**src/rtl/store_lane_aligner.sv**
```systemverilog
// store_lane_aligner: narrows a store to its byte lanes, builds byte enables and buffers through a 2-entry skid
module store_lane_aligner #(
  parameter bit MISALIGN_TRAP = 1'b1
) (
  input  logic        clk,
  input  logic        rst_n,
  input  logic        flush,
  input  logic        in_valid,
  output logic        in_ready,
  input  logic [31:0] in_data,
  input  logic [31:0] in_addr,
  input  logic [1:0]  in_size,
  output logic        out_valid,
  input  logic        out_ready,
  output logic [31:0] out_addr,
  output logic [31:0] out_wdata,
  output logic [3:0]  out_be,
  output logic        out_err
);
  logic [68:0] req, or_q, sr_q;
  logic        or_v, sr_v, acc, mis, err;
  logic [31:0] wd;
  logic [3:0]  be;
  // lane replication, enables and error for the incoming request, packed as {err, be, wdata, addr}
  always_comb begin
    wd  = in_size == 2'b00 ? {4{in_data[7:0]}} : in_size == 2'b01 ? {2{in_data[15:0]}} : in_data;
    be  = in_size == 2'b00 ? 4'b0001 << in_addr[1:0] :
          in_size == 2'b01 ? (in_addr[1] ? 4'b1100 : 4'b0011) :
          in_size == 2'b10 ? 4'b1111 : 4'b0000;
    mis = in_size == 2'b01 ? in_addr[0] : (in_size == 2'b10 && in_addr[1:0] != 2'b00);
    err = in_size == 2'b11 || (MISALIGN_TRAP && mis);
    req = {err, err ? 4'b0000 : be, wd, in_addr[31:2], 2'b00};
  end
  assign in_ready = !sr_v && !flush;
  assign acc = in_valid && in_ready;
  assign out_valid = or_v;
  assign {out_err, out_be, out_wdata, out_addr} = or_q;
  // output register advances from the skid first so order stays FIFO; skid only fills while the output stalls
  always_ff @(posedge clk or negedge rst_n) begin
    if (!rst_n) begin
      or_v <= 1'b0;
      sr_v <= 1'b0;
      or_q <= '0;
      sr_q <= '0;
    end else if (flush) begin
      or_v <= 1'b0;
      sr_v <= 1'b0;
    end else if (!or_v || out_ready) begin
      if (sr_v) begin
        or_q <= sr_q;
        or_v <= 1'b1;
        sr_v <= 1'b0;
      end else begin
        or_v <= acc;
        if (acc) or_q <= req;
      end
    end else if (acc) begin
      sr_q <= req;
      sr_v <= 1'b1;
    end
  end
endmodule
```
**config.mk**
```make
export PLATFORM = asap7
export DESIGN_NAME = store_lane_aligner
export DESIGN_NICKNAME = d
export VERILOG_FILES = /design/src/rtl/store_lane_aligner.sv
export SDC_FILE = /design/constraint.sdc
export NUM_CORES = 1
export LEC_CHECK = 0
export BUFFER_PORTS_ARGS = -buffer_cell BUFx4_ASAP7_75t_R
export CORE_MARGIN = 1.5
export CORE_UTILIZATION = 29
export CORNER = TC
export CTS_CLUSTER_DIAMETER = 40
export DETAILED_ROUTE_END_ITERATION = 10
export GPL_TIMING_DRIVEN = 0
export PLACE_DENSITY = 0.6
export SYNTH_ARGS = -nofsm -noshare
export SYNTH_HDL_FRONTEND = slang
export SYNTH_SLANG_ARGS = --single-unit
```
**constraint.sdc**
```tcl
# times in ps, capacitances in fF
create_clock -name clk -period 475 [get_ports clk]
set_input_delay 47.5 -clock clk [delete_from_list [all_inputs] [get_ports clk]]
set_output_delay 47.5 -clock clk [all_outputs]
set_load 2 [all_outputs]
```
**asap7_excerpts/config.mk**
```make
# From asap7/config.mk (excerpt)
# The design's config.mk overrides what is set with ?=.
export DONT_USE_CELLS          = *x1p*_ASAP7* *xp*_ASAP7*
export DONT_USE_CELLS          += SDF* ICG*
export MIN_ROUTING_LAYER       ?= M2
export MIN_CLK_ROUTING_LAYER   ?= M4
export MAX_ROUTING_LAYER       ?= M7
```
**asap7_excerpts/tech.lef**
```lef
# From asap7/lef/asap7_tech_1x_201209.lef (excerpt)
LAYER M1
  TYPE ROUTING ;
  DIRECTION VERTICAL ;
  PITCH 0.036 ;
  WIDTH 0.018 ;
END M1
LAYER M2
  TYPE ROUTING ;
  DIRECTION HORIZONTAL ;
  WIDTH 0.018 ;
  PITCH 0.045 0.036 ;
END M2
LAYER M3
  TYPE ROUTING ;
  DIRECTION VERTICAL ;
  PITCH 0.036 ;
  WIDTH 0.018 ;
END M3
LAYER M4
  TYPE ROUTING ;
  DIRECTION HORIZONTAL ;
  PITCH 0.048 ;
  WIDTH 0.024 ;
END M4
LAYER M5
  TYPE ROUTING ;
  DIRECTION VERTICAL ;
  PITCH 0.048 ;
  WIDTH 0.024 ;
END M5
LAYER M6
  TYPE ROUTING ;
  DIRECTION HORIZONTAL ;
  PITCH 0.064 ;
  WIDTH 0.032 ;
END M6
LAYER M7
  TYPE ROUTING ;
  DIRECTION VERTICAL ;
  PITCH 0.064 ;
  WIDTH 0.032 ;
  TYPE ROUTING ;
  DIRECTION VERTICAL ;
END M7
# From asap7/lef/asap7sc7p5t_28_R_1x_220121a.lef (excerpt)
SITE asap7sc7p5t
  CLASS CORE ;
  SIZE 0.054 BY 0.270 ;
END asap7sc7p5t
```
**asap7_excerpts/setRC.tcl**
```tcl
# From asap7/setRC.tcl (excerpt)
# kohm/um and fF/um, for estimates until the routed wires are extracted.
set_layer_rc -layer M2 -resistance 4.62311E-02 -capacitance 1.84542E-01
set_layer_rc -layer M3 -resistance 3.63251E-02 -capacitance 1.53955E-01
set_layer_rc -layer M4 -resistance 2.03083E-02 -capacitance 1.89434E-01
set_layer_rc -layer M5 -resistance 1.93005E-02 -capacitance 1.71593E-01
set_layer_rc -layer M6 -resistance 1.18619E-02 -capacitance 1.76146E-01
set_layer_rc -layer M7 -resistance 1.25311E-02 -capacitance 1.47030E-01
set_wire_rc -signal -resistance 3.23151E-02 -capacitance 1.73323E-01
set_wire_rc -clock -resistance 5.13971E-02 -capacitance 1.44549E-01
```
**asap7_excerpts/cells.lib**
```liberty
/* An excerpt, not the whole library; the values are those that the flow read. Cells: for some kinds
   of gate, the type with the most instances after synthesis of run 1. It also covers part of the
   worst setup path after layout of run 1. Some of that path's arcs have their delay table, with
   only the index points near the path's slews and loads. Units and nominal conditions, the same in
   each file, are given once. Other cells, attributes and tables are omitted. */
/* asap7/lib/NLDM/asap7sc7p5t_AO_RVT_TT_nldm_211120.lib.gz */
library (asap7sc7p5t_AO_RVT_TT_nldm_211120) {
  delay_model : table_lookup;
  capacitive_load_unit (1,ff);
  leakage_power_unit : "1pW";
  time_unit : "1ps";
  voltage_unit : "1V";
  nom_temperature : 25;
  nom_voltage : 0.7;
  operating_conditions (PVT_0P7V_25C) {
    process : 1;
    temperature : 25;
    voltage : 0.7;
  }
  cell (AO21x1_ASAP7_75t_R) {
    area : 0.08748;
    leakage_power () {
      value : 121.333;
    }
    pin (Y) {
      direction : output;
      function : "(A1 * A2) + (B)";
    }
    pin (A1) {
      direction : input;
      capacitance : 0.556025;
    }
    pin (A2) {
      direction : input;
      capacitance : 0.57002;
    }
    pin (B) {
      direction : input;
      capacitance : 0.570737;
    }
  }
}
/* asap7/lib/NLDM/asap7sc7p5t_INVBUF_RVT_TT_nldm_220122.lib.gz */
library (asap7sc7p5t_INVBUF_RVT_TT_nldm_211120) {
  lu_table_template (delay_template_7x7_x1) {
    variable_1 : input_net_transition;
    variable_2 : total_output_net_capacitance;
  }
  cell (BUFx2_ASAP7_75t_R) {
    area : 0.0729;
    pin (Y) {
      direction : output;
      function : "A";
      timing () {
        related_pin : "A";
        timing_sense : positive_unate;
        timing_type : combinational;
        cell_fall (delay_template_7x7_x1) {
          index_1 ("20, 40, 80");
          index_2 ("5.76, 11.52");
          values ( \
            "32.0155, 41.7962", \
            "38.7057, 48.4234", \
            "48.1008, 57.9234" \
          );
        }
      }
    }
    pin (A) {
      direction : input;
      capacitance : 0.534279;
    }
  }
  cell (BUFx4_ASAP7_75t_R) {
    area : 0.10206;
    pin (Y) {
      direction : output;
      function : "A";
      timing () {
        related_pin : "A";
        timing_sense : positive_unate;
        timing_type : combinational;
        cell_fall (delay_template_7x7_x1) {
          index_1 ("10, 20");
          index_2 ("2.88, 5.76");
          values ( \
            "27.8941, 31.5193", \
            "31.4725, 35.1102" \
          );
        }
      }
    }
    pin (A) {
      direction : input;
      capacitance : 0.538751;
    }
  }
  cell (INVx1_ASAP7_75t_R) {
    area : 0.04374;
    leakage_power () {
      value : 51.1588;
    }
    pin (Y) {
      direction : output;
      function : "!A";
    }
    pin (A) {
      direction : input;
      capacitance : 0.619928;
    }
  }
}
/* asap7/lib/NLDM/asap7sc7p5t_OA_RVT_TT_nldm_211120.lib.gz */
library (asap7sc7p5t_OA_RVT_TT_nldm_211120) {
  cell (OA211x2_ASAP7_75t_R) {
    area : 0.11664;
    leakage_power () {
      value : 158.446;
    }
    pin (Y) {
      direction : output;
      function : "(A1 * B * C) + (A2 * B * C)";
    }
    pin (A1) {
      direction : input;
      capacitance : 0.488092;
    }
    pin (A2) {
      direction : input;
      capacitance : 0.516908;
    }
    pin (B) {
      direction : input;
      capacitance : 0.393812;
    }
    pin (C) {
      direction : input;
      capacitance : 0.404454;
    }
  }
}
/* asap7/lib/NLDM/asap7sc7p5t_SEQ_RVT_TT_nldm_220123.lib */
library (asap7sc7p5t_SEQ_RVT_TT_nldm_220123) {
  lu_table_template (delay_template_7x7) {
    variable_1 : input_net_transition;
    variable_2 : total_output_net_capacitance;
  }
  cell (DFFASRHQNx1_ASAP7_75t_R) {
    area : 0.37908;
    leakage_power () {
      value : 288.555;
    }
    pin (QN) {
      direction : output;
      function : "IQN";
      timing () {
        related_pin : "CLK";
        timing_sense : non_unate;
        timing_type : rising_edge;
        cell_fall (delay_template_7x7) {
          index_1 ("10, 20");
          index_2 ("2.88, 5.76");
          values ( \
            "68.9454, 82.3745", \
            "72.3062, 85.7377" \
          );
        }
      }
    }
    pin (CLK) {
      direction : input;
      capacitance : 0.462899;
    }
    pin (D) {
      direction : input;
      capacitance : 0.561679;
    }
    pin (RESETN) {
      direction : input;
      capacitance : 0.73979;
    }
    pin (SETN) {
      direction : input;
      capacitance : 1.07945;
    }
    ff (IQN,IQNN) {
      clear : "!SETN";
      clocked_on : "CLK";
      next_state : "!D";
      preset : "!RESETN";
    }
  }
}
/* asap7/lib/NLDM/asap7sc7p5t_SIMPLE_RVT_TT_nldm_211120.lib.gz */
library (asap7sc7p5t_SIMPLE_RVT_TT_nldm_211120) {
  lu_table_template (delay_template_7x7_x1) {
    variable_1 : input_net_transition;
    variable_2 : total_output_net_capacitance;
  }
  cell (AND2x2_ASAP7_75t_R) {
    area : 0.08748;
    pin (Y) {
      direction : output;
      function : "(A * B)";
      timing () {
        related_pin : "A";
        timing_sense : positive_unate;
        timing_type : combinational;
        cell_fall (delay_template_7x7_x1) {
          index_1 ("20, 40");
          index_2 ("1.44, 2.88, 5.76");
          values ( \
            "25.4196, 28.5315, 33.8085", \
            "32.0602, 35.2617, 40.5906" \
          );
        }
      }
    }
    pin (A) {
      direction : input;
      capacitance : 0.483326;
    }
    pin (B) {
      direction : input;
      capacitance : 0.526322;
    }
  }
  cell (NAND2x1_ASAP7_75t_R) {
    area : 0.08748;
    leakage_power () {
      value : 91.2355;
    }
    pin (Y) {
      direction : output;
      function : "(!A) + (!B)";
    }
    pin (A) {
      direction : input;
      capacitance : 0.990183;
    }
    pin (B) {
      direction : input;
      capacitance : 0.990331;
    }
  }
}
```
Yosys cells after proc, flatten, opt, wreduce, memory -nomap -nowiden
Cells that the tools add are included.
{"block": "totals", "input_bits": 71, "output_inout_bits": 71, "ff_bits": 138, "wordCells": 41}
{"block": "op_classes", "shifts": 1, "n_reduce_logical": 15, "bitwise": 2, "n_mux": 16, "eq_ne": 3}
{"operator": "2-to-1 mux 69 bit", "count": 2}
{"operator": "2-to-1 mux 32 bit", "count": 2}
{"operator": "2-to-1 mux 4 bit", "count": 5}
{"operator": "2-to-1 mux 1 bit", "count": 7}
{"operator": "AND reduction 3 bit", "count": 2}
{"operator": "nonzero test 2 bit", "count": 3}
{"operator": "equality test 2 bit (second input constant)", "count": 2}
{"operator": "left shift 1 x 2 -> 4 bit (first input constant)", "count": 1}
{"operator": "logical AND 1 bit", "count": 3}
{"operator": "zero test 1 bit", "count": 3}
{"operator": "nonzero test 3 bit", "count": 1}
{"operator": "equality test 2 x 1 -> 1 bit (second input constant)", "count": 1}
{"operator": "zero test 2 bit", "count": 1}
{"operator": "logical OR 1 bit", "count": 2}
{"operator": "NOT 1 bit", "count": 2}

Depth between registers and ports, before layout
Gate-level depths: netlist of run 1.
{"block": "depth", "ltp_word": 7, "mapped_depth": 7, "mapped_depth_nobuf": 4}

Worst setup path before layout of run 1
Ideal clock, no wire load.
{"block": "synth_path", "path_kind": "register to register", "start": "register sr_v", "end": "register or_q[9]", "t_arrival_ps": 210.6, "setup_slack_ps": 240.2, "path_buffers": 3, "period_less_slack_ps": 234.8, "path_stages_with_launch": 6, "setup_time_ps": 24.2, "required_ps": 450.8, "path_cell_list": "DFFASRHQNx1 BUFx3 BUFx3 BUFx2 OA211x2 AOI21x1"}
{"block": "synth_via", "elab_chain_cells": 5}
{"item": "start, declared", "line_no": "21", "source": "logic or_v, sr_v, acc, mis, err;"}
{"item": "start signal, assigned", "line_no": "42", "source": "sr_v <= 1'b0;"}
{"item": "start signal, assigned", "line_no": "47", "source": "sr_v <= 1'b0;"}
{"item": "start signal, assigned", "line_no": "52", "source": "sr_v <= 1'b0;"}
{"item": "zero test 1 bit", "line_no": "34", "source": "assign in_ready = !sr_v && !flush;"}
{"item": "logical AND 1 bit", "line_no": "34"}
{"item": "logical AND 1 bit", "line_no": "35", "source": "assign acc = in_valid && in_ready;"}
{"item": "nonzero test 2 bit (no line)"}
{"item": "AND reduction 3 bit (no line)"}
{"item": "end signal, assigned", "line_no": "50", "source": "or_q <= sr_q;"}
{"item": "end signal, assigned", "line_no": "55", "source": "if (acc) or_q <= req;"}
{"item": "end, declared", "line_no": "20", "source": "logic [68:0] req, or_q, sr_q;"}
Parallel ways exist; a longest one is shown, timed or not.
A chain may end at the register's enable or synchronous reset.

Worst setup path after layout of run 1
{"block": "layout_path", "start": "register sr_v", "end": "output port in_ready"}
{"block": "layout_via", "elab_chain_cells": 2}
{"item": "zero test 1 bit", "line_no": "34"}
{"item": "logical AND 1 bit", "line_no": "34"}
{"item": "end, declared", "line_no": "9", "source": "output logic in_ready,"}
No other way between the ends.

Cells and area after synthesis of run 1, for the excerpt's cell types
{"lib_cell": "DFFASRHQNx1", "count": 136, "total_area_um2": 51.555}
{"lib_cell": "INVx1", "count": 92, "total_area_um2": 4.024}
{"lib_cell": "OA211x2", "count": 81, "total_area_um2": 9.448}
{"lib_cell": "AO21x1", "count": 74, "total_area_um2": 6.474}
{"lib_cell": "NAND2x1", "count": 54, "total_area_um2": 4.724}
{"lib_cell": "BUFx2", "count": 27, "total_area_um2": 1.968}
{"lib_cell": "AND2x2", "count": 18, "total_area_um2": 1.575}
{"lib_cell": "other types (25)", "count": 202, "total_area_um2": 22.964}
{"lib_cell": "all cells", "count": 684, "total_area_um2": 102.731}

Cell delays on the worst setup path of the routed design of run 1
Loads are pin plus wire capacitance. Wire resistance can move a delay away from a plain table lookup.
{"block": "layout_launch", "path_kind": "register to output", "launch_clk_at_ps": 84.2}
{"lib_cell": "DFFASRHQNx1", "pins": "CLK->QN", "edge_in_out": "rise->fall", "wire_delay_in_ps": 0.0, "input_transition_ps": 15.0, "fanout": 6, "load_fF": 4.60, "arc_delay_ps": 78.4}
{"lib_cell": "BUFx2", "pins": "A->Y", "edge_in_out": "fall->fall", "wire_delay_in_ps": 0.3, "input_transition_ps": 51.9, "fanout": 10, "load_fF": 7.50, "arc_delay_ps": 43.4}
{"lib_cell": "BUFx2", "pins": "A->Y", "edge_in_out": "fall->fall", "wire_delay_in_ps": 1.7, "input_transition_ps": 33.1, "fanout": 10, "load_fF": 9.02, "arc_delay_ps": 41.5}
{"lib_cell": "AND2x2", "pins": "A->Y", "edge_in_out": "fall->fall", "wire_delay_in_ps": 0.6, "input_transition_ps": 36.9, "fanout": 1, "load_fF": 1.68, "arc_delay_ps": 31.5}
{"lib_cell": "BUFx4", "pins": "A->Y", "edge_in_out": "fall->fall", "wire_delay_in_ps": 0.3, "input_transition_ps": 11.6, "fanout": 1, "load_fF": 2.62, "arc_delay_ps": 28.0}
{"block": "layout_capture", "t_arrival_ps": 310.3, "required_ps": 427.5, "setup_slack_ps": 117.2}

==> results of run 1 <==
-- per-stage QoR --
stage,instances,setup slack [ps]
floorplan,820,240
global placement,1096,208
detailed placement,1098,205
CTS,1170,117
global route,1171,104
finish,1171,117
-- Yosys cell counts --
cell,number
OR2x2,16
BUFx2,27
OA211x2,81
OR5x1,1
BUFx12f,3
AOI211x1,12
OA21x2,5
OA222x2,8
NOR2x1,40
OAI21x1,1
BUFx3,18
OR3x1,3
OAI22x1,9
BUFx6f,3
INVx1,92
AOI21x1,55
OA22x2,1
AO21x2,10
AND4x1,3
OR4x1,2
AO221x1,1
INVx2,1
BUFx4f,4
AND2x2,18
TIEHIx1,1
XOR2x2,1
NOR2x2,1
NAND2x1,54
TIELOx1,1
AO21x1,74
DFFASRHQNx1,136
AOI22x1,2
-- cells by family after synthesis --
group	Yosys count	synth area share [%]
other cells	2	0.0852
simple gates	138	11.9
xor+xnor	1	0.156
buf+inv	148	9.07
compound gates	259	28.6
flops	136	50.2
-- state kept, by name, summed over array words and instances, names as in the netlist --
name / cells
sr_v: 1
sr_q: 67
or_q: 67
out_valid: 1
-- metal layers --
metal / GRT usage, % / vias up
M1: - / 2854
M2: 16.6 / 4404
M3: 13.4 / 500
M4: 3.02 / 84
M5: 1.92 / 2
M6: 0 / 0
M7: 0 / -
-- power breakdown --
group	switching [W]	internal [W]
clock	0.000137	0.000217
sequential	0.0000489	0.000396
combinational	0.000128	0.000152
-- path summary, 6_finish.rpt --
| path | end | slack [ps] | depth (start not counted) |
|---|---|---|---|
| setup / recovery | in_ready | 117 | 4 |
| hold / removal | sr_q[55] | 8 | 3 |
| setup reg to reg | or_q[66] | 199 | 5 |
| hold reg to reg | sr_q[67] | 56 | 1 |
| max in group asynchronous | sr_q[12] | 367 | 4 |
| min in group clk | sr_q[64] | 9 | 3 |
-- area by class of cell --
cell class	count	share of cell area, %
timing repair buffer	182	13.2
inverter	93	3.00
buffer	55	3.85
tap	138	2.96
tie	138	4.44
multi-input combinational	398	30.7
sequential	136	37.9
clock buffer	27	3.70
clock inverter	4	0.236
-- timing repair --
| action | CTS | global route |
|---|---|---|
| hold buffers | 41 | 1 |
| endpoints found under the setup margin | 0 | 0 |
| hold endpoints to repair | 76 | 1 |
-- worst reg2reg max path, delay by kind of cell (launching register included) --
kind	cells	stage delay (ps)
AO/OA/AOI/OAI	2	76
buffers and inverters	2	83
flip-flops	1	74
AND/OR/NAND/NOR	1	24
==> results.cfg, run 1 <==
[setup_path]
arrival_ps = 310
crit_path_max_incr_delay_ps = 78
path_delay_family = buffers and inverters
critPathRequiredTime_ps = 428
rr_startpoint = out_valid
worst_path_max_delay_cell = DFFASRHQNx1
end_kind = output port
start_kind = flop
crit_chain = BUFx2 -> BUFx2 -> AND2x2 -> BUFx4
crit_type = flop to output port
cp-startpoint = sr_v
cp.buffers_inverters = 3
crit_top_cell = BUFx2
cp_max_fo = 10

[yosys]
synth.area.top_cells = DFFASRHQNx1 (50%), OA211x2 (9.2%), AO21x1 (6.3%)
ys_ff_latch = 136
ys_warn_count = 1
netlist.area_leader.share_pct = 50.2
ys_types = 32
netlist_instances = 684
yosysTopAreaCell = DFFASRHQNx1
synth_area_sq_um = 103
ys_seq_area_share_pct = 50.2
syn_avg_cell_area_sq_um = 0.150

[placement]
place.gp.congestion = 0.573
port_buffers = 138
hpwl_um = 2090
dpl_cell_area_sq_um = 128

[power]
peakVddDrop_uv = 2280
power.total_w = 0.00108
pwr_density_cell_nw_per_um2 = 7930
power.leakage_nw = 99.9

[sta]
fin_tns_setup_ps = 0
hold_viol_final = 0
period_minus_slack_ps = 358
slew_viol_final = 0
final-setup-viol-count = 0
rsz0062_at_grt = no
tightestPinTransition_ps = 105
fin_crit_sh_pct = 75.3
finalClockSkew_ps = 5.07
holdWs_ps = 7.74
clock.fmax_mhz = 2800
relSlewSlack_pct = 67.2

[clocking]
cts_resized = 0
postCtsSetupBuffers = 0
cts_tree = built
cts.clk_slew.worst_paths_ps = 15
clockBufferDepth = 2
cts_buffers = 17
htree_num_levels = 4
clkLatencyLatePin_ps = 85
cts.sinks = 136
cts-root-buf = BUFx4

[routing]
drc = 0
drt_iter0_drc = 185
wl_m2_um = 1120
drt_wl_total_um = 2800
via_per_inst = 6.70
wl_m4_um = 285
wl_per_cell_um = 2.39
antenna_left = 0
vias = 7844
wl_m3_um = 1300
first_pass_iters = 4

[finish]
n_fill_cell = 1753
final_util_pct = 38.9
drive_above_1_share_pct = 39.7
register_area_sq_um = 51.6
design_area_sq_um = 136
syn2layout_area_growth_pct = 32.5
antenna_cells = 0
final_cell_mix = BUFx4 (139), DFFASRHQNx1 (136), TIEHIx1 (136)
nets = 1092
layout_commonest_cell = BUFx4
multiInputGateArea_sq_um = 41.8

[grt]
grt.total_usage_pct = 7.12
overflow = 0
grt_first_pass_wirelength_um = 4210
grt_pass1_vias = 7165
grt_max_degree = 51

[status]
status = finished clean

[die]
ios = 142
die-area_sq_um = 476
core_region_area_sq_um = 350
die_w_um = 21.8
fp.dieH_um = 21.8
num_rows = 69
initial_core_util_pct = 29.3

[min_path]
hp-class = primary input to asynchronous set/reset pin

[flow_run]
maxCapViolations = 0
Power figures use the tool's default switching activity.
==> inputs of run 2 (changes only) <==
--- a/config.mk
+++ b/config.mk
@@ -12,7 +12,7 @@
 export CTS_CLUSTER_DIAMETER = 40
 export DETAILED_ROUTE_END_ITERATION = 10
 export GPL_TIMING_DRIVEN = 0
-export PLACE_DENSITY = 0.6
+export PLACE_DENSITY = 0.61
 export SYNTH_ARGS = -nofsm -noshare
 export SYNTH_HDL_FRONTEND = slang
 export SYNTH_SLANG_ARGS = --single-unit
==> constraint.sdc (replaced) <==
# times in ps, capacitances in fF
create_clock -name clk -period 315 [get_ports clk]
set_input_delay 31.5 -clock clk [delete_from_list [all_inputs] [get_ports clk]]
set_output_delay 31.5 -clock clk [all_outputs]
set_load 2 [all_outputs]
==> results.cfg, run 2 (synthesized netlist as in run 1, its figures left out) <==
[setup_path]
arrival_ps = 263
worst_path_max_delay_cell = DFFASRHQNx1
rrSetupSlack_ps = 43
cp_max_fo = 19
regToRegEndpoint = or_q[66]
critPathRequiredTime_ps = 284
crit_path_max_incr_delay_ps = 61
reg2regPathDepth = 5
crit_type = flop to output port
rr_startpoint = out_valid
crit_chain = BUFx2 -> AND2x2 -> BUFx4
start_kind = flop
end_kind = output port

[die]
die_w_um = 21.8
fp.dieH_um = 21.8
core_region_area_sq_um = 350
initial_core_util_pct = 29.3
ios = 142
num_rows = 69
die-area_sq_um = 476

[routing]
drc = 0
wl_m2_um = 1160
wl_m4_um = 300
antenna_left = 0
drt_iter0_drc = 124
wl_m3_um = 1320
via_per_inst = 6.55
first_pass_iters = 4
wl_per_cell_um = 2.31
vias = 8116
drt_wl_total_um = 2860

[finish]
nets = 1160
syn2layout_area_growth_pct = 37.3
final_cell_mix = BUFx4 (139), BUFx2 (138), DFFASRHQNx1 (136), TIEHIx1 (136), INVx1 (92)
register_area_sq_um = 51.6
n_fill_cell = 1750
antenna_cells = 0
drive_above_1_share_pct = 43.5
multiInputGateArea_sq_um = 41.8
reg.largest.list = or_q x67, sr_q x67
layout_commonest_cell = BUFx4
design_area_sq_um = 141

[clocking]
cts.clk_slew.worst_paths_ps = 16
clkLatencyLatePin_ps = 86
clockBufferDepth = 2
cts.sinks = 136
cts_tree = built
cts_buffers = 17
cts-root-buf = BUFx4
htree_num_levels = 4

[sta]
tightestPinTransition_ps = 171
finalClockSkew_ps = 4.87
fin_crit_sh_pct = 93.5
layout_setup_ws_ps = 20.4
relSlewSlack_pct = 46.5
clock.fmax_mhz = 3390
period_minus_slack_ps = 295
fin_tns_setup_ps = 0
rsz0062_at_grt = no
hold_viol_final = 0
slew_viol_final = 0
final-setup-viol-count = 0

[grt]
overflow = 0
grt_first_pass_wirelength_um = 4340
grt_max_degree = 54
grt_pass1_vias = 7461
grt.total_usage_pct = 7.27

[power]
pwr_density_cell_nw_per_um2 = 11600
power.total_w = 0.00164
peakVddDrop_uv = 3610
power.leakage_nw = 105

[min_path]
min_path_cells = 4
hp-class = primary input to flop
hold_end = sr_q[6]
min_from = in_addr[6]

[placement]
dpl_cell_area_sq_um = 128
place.gp.congestion = 0.553
port_buffers = 138
hpwl_um = 2100
dp_slack_ps = 43.2

[flow_run]
maxCapViolations = 0

[status]
status = finished clean
run 2: power breakdown:
group          switching [W]  internal [W]  total [W]
combinational       0.000197      0.000240   0.000437
clock               0.000220      0.000316   0.000535
sequential         0.0000745      0.000596   0.000671
total               0.000492       0.00115    0.00164
run 2: repair_timing:
action                                  4_1_cts  5_1_grt
endpoints found under the setup margin        1        0
setup buffers                                 1        0
resized for setup                             0        0
endpoints found under the hold margin       135        1
hold buffers                                109        1
run 2: final cells by class:
type / count / share of cell area (%)
clock inverters: 7 / 0.455
well taps: 138 / 2.85
multi-input cells: 398 / 29.6
plain buffers: 54 / 3.66
flip-flops and latches: 136 / 36.6
inverters: 93 / 2.89
tie cells: 138 / 4.28
clock buffers: 25 / 3.34
repair buffers: 251 / 16.4
run 2: worst max-delay path, delay by kind of cell (launching register included):
| kind | cells | cell delay (ps) |
|---|---|---|
| buf+inv | 2 | 75 |
| simple gates | 1 | 38 |
| flops | 1 | 61 |
run 2: worst max-delay path by stage:
stage          startpoint        to  slack (ps)  cells after the start
5_1_grt              sr_v  in_ready           8                      3
4_1_cts              sr_v  in_ready          16                      3
2_1_floorplan        sr_v   or_q[9]          80                      5
6_report             sr_v  in_ready          20                      3
3_5_place_dp    out_valid  or_q[66]          43                      5
3_3_place_gp         sr_v  or_q[28]          48                      5
run 2: routing by layer:
| layer | part of all wire (%) | global-route usage, % |
|---|---|---|
| M2 | 40 | 17.4 |
| M6 | 0 | 0 |
| M5 | 2.9 | 1.93 |
| M3 | 46 | 13.7 |
| M7 | 0 | 0 |
| M4 | 10 | 2.67 |
run 2: per-stage QoR:
step / util (%) / hold slack, ps / cells
after floorplan: - / 10.3 / 820
after global placement: 36.2 / 56.8 / 1096
after detailed placement: 36.5 / 51.9 / 1098
after CTS: 40.3 / 0.0938 / 1239
after global routing: 40.3 / 3.58 / 1240
final: 40.3 / 9.26 / 1240
==> inputs of run 3 (changes only) <==
--- a/config.mk
+++ b/config.mk
@@ -5,6 +5,7 @@
 export SDC_FILE = /design/constraint.sdc
 export NUM_CORES = 1
 export LEC_CHECK = 0
+export ABC_CLOCK_PERIOD_IN_PS = 315
 export BUFFER_PORTS_ARGS = -buffer_cell BUFx4_ASAP7_75t_R
 export CORE_MARGIN = 1.5
 export CORE_UTILIZATION = 29
@@ -13,6 +14,7 @@
 export DETAILED_ROUTE_END_ITERATION = 10
 export GPL_TIMING_DRIVEN = 0
 export PLACE_DENSITY = 0.61
+export RECOVER_POWER = 50
 export SYNTH_ARGS = -nofsm -noshare
 export SYNTH_HDL_FRONTEND = slang
 export SYNTH_SLANG_ARGS = --single-unit
==> results.cfg, run 3 (synthesized netlist as in run 1, its figures left out) <==
[status]
status = finished clean

[sta]
slew_viol_final = 0
clock.fmax_mhz = 3410
hold_viol_final = 0
fin_tns_setup_ps = 0
finalClockSkew_ps = 4.62
tightestPinTransition_ps = 274
fin_crit_sh_pct = 93.2
rsz0062_at_grt = no
final-setup-viol-count = 0
relSlewSlack_pct = 14.3
period_minus_slack_ps = 294

[routing]
drt_wl_total_um = 2860
top_layer_used = M5
antenna_left = 0
wl_per_cell_um = 2.31
vias = 8131
wl_m2_um = 1160
drt_iter0_drc = 142
wl_m4_um = 298
drc = 0
wl_m3_um = 1320
via_per_inst = 6.56
first_pass_iters = 4

[setup_path]
start_kind = flop
crit_type = flop to output port
cp_max_fo = 19
crit_chain = BUFx2 -> AND2x2 -> BUFx4
critPathRequiredTime_ps = 284
crit_path_max_incr_delay_ps = 60
worst_path_max_delay_cell = DFFASRHQNx1
rrSetupSlack_ps = 43
path_delay_family = buffers and inverters
arrival_ps = 262
end_kind = output port
cp.buffers_inverters = 2

[grt]
grt_pass1_vias = 7461
grt_first_pass_wirelength_um = 4340
grt_max_degree = 54
grt.total_usage_pct = 7.27
overflow = 0

[clocking]
clkLatencyLatePin_ps = 84
htree_num_levels = 4
cts_buffers = 17
cts.sinks = 136
clockBufferDepth = 2
cts-root-buf = BUFx4
cts_tree = built
cts.clk_slew.worst_paths_ps = 16

[die]
fp.dieH_um = 21.8
initial_core_util_pct = 29.3
die-area_sq_um = 476
ios = 142
core_region_area_sq_um = 350
num_rows = 69
die_w_um = 21.8

[power]
power.total_w = 0.00164
power.leakage_nw = 103
peakVddDrop_uv = 3600
pwr_density_cell_nw_per_um2 = 11700

[flow_run]
maxCapViolations = 0

[placement]
hpwl_um = 2100
dpl_cell_area_sq_um = 128
place.gp.congestion = 0.553
port_buffers = 138

[finish]
drive_above_1_share_pct = 43.5
final_cell_mix = BUFx2 (141), BUFx4 (139), DFFASRHQNx1 (136), TIEHIx1 (136), INVx1 (92)
layout_commonest_cell = BUFx2
syn2layout_area_growth_pct = 36.6
antenna_cells = 0
nets = 1160
design_area_sq_um = 140
reg.largest.list = or_q x67, sr_q x67

[min_path]
hp-class = primary input to flop
[run 3: cell count changes in the layout (fill, tap and decap cells not counted)]
cell    previous run  this run
BUFx3             19        18
BUFx24             2         0
BUFx2            138       141
[run 3: worst min-delay path: stages]
cell and delay [ps]:
BUFx2 15, BUFx4 25, BUFx2 18, AO21x1 20
[run 3: path summary, 6_finish.rpt]
path,cells past startpoint,endpoint,startpoint
worst max-delay path,3,in_ready,sr_v
worst min-delay path,4,sr_q[6],in_addr[6]
worst max register to register,6,or_q[22],sr_v
worst min register to register,1,or_q[65],or_q[65]
max in group asynchronous,5,or_q[13],rst_n
min in group asynchronous,5,or_q[48],rst_n
[run 3: final cells by class]
cell class / instances / area [sq um]
buffer: 54 / 5.16
clock buffer: 25 / 4.71
clock inverter: 7 / 0.642
fill: 1754 / 210
inverter: 93 / 4.08
multi-input combinational: 398 / 41.8
sequential: 136 / 51.6
tap: 138 / 4.02
tie: 138 / 6.04
timing repair buffer: 251 / 22.3
[run 3: layer usage]
metal	vias up	GRT usage, %
M1	2991	-
M2	4553	17.4
M3	511	13.7
M4	76	2.67
M5	0	1.93
M6	0	0
M7	-	0
[run 3: power breakdown]
group | internal (W) | total [W] | switching (W)
logic | 0.000237 | 0.000434 | 0.000197
clock network | 0.000316 | 0.000535 | 0.000219
registers | 0.000597 | 0.000671 | 0.0000746
total | 0.00115 | 0.00164 | 0.000491
[run 3: what timing repair did]
action                                  in CTS  in global routing
endpoints found under the setup margin       1                  0
setup buffers                                1                  0
hold buffers                               109                  1
gates resized for setup                      0                  0
endpoints found under the hold margin      135                  1
[run 3: per-stage QoR]
step           hold slack, ps  util, %  std cells  setup slack (ps)
2_1_floorplan            10.3        -        820              80.2
3_3_place_gp             56.8     36.2       1096              48.3
3_5_place_dp             51.9     36.5       1098              43.2
4_1_cts                0.0938     40.3       1239              16.3
5_1_grt                  3.58     40.1       1240              8.90
6_report                 9.41     40.1       1240              21.4
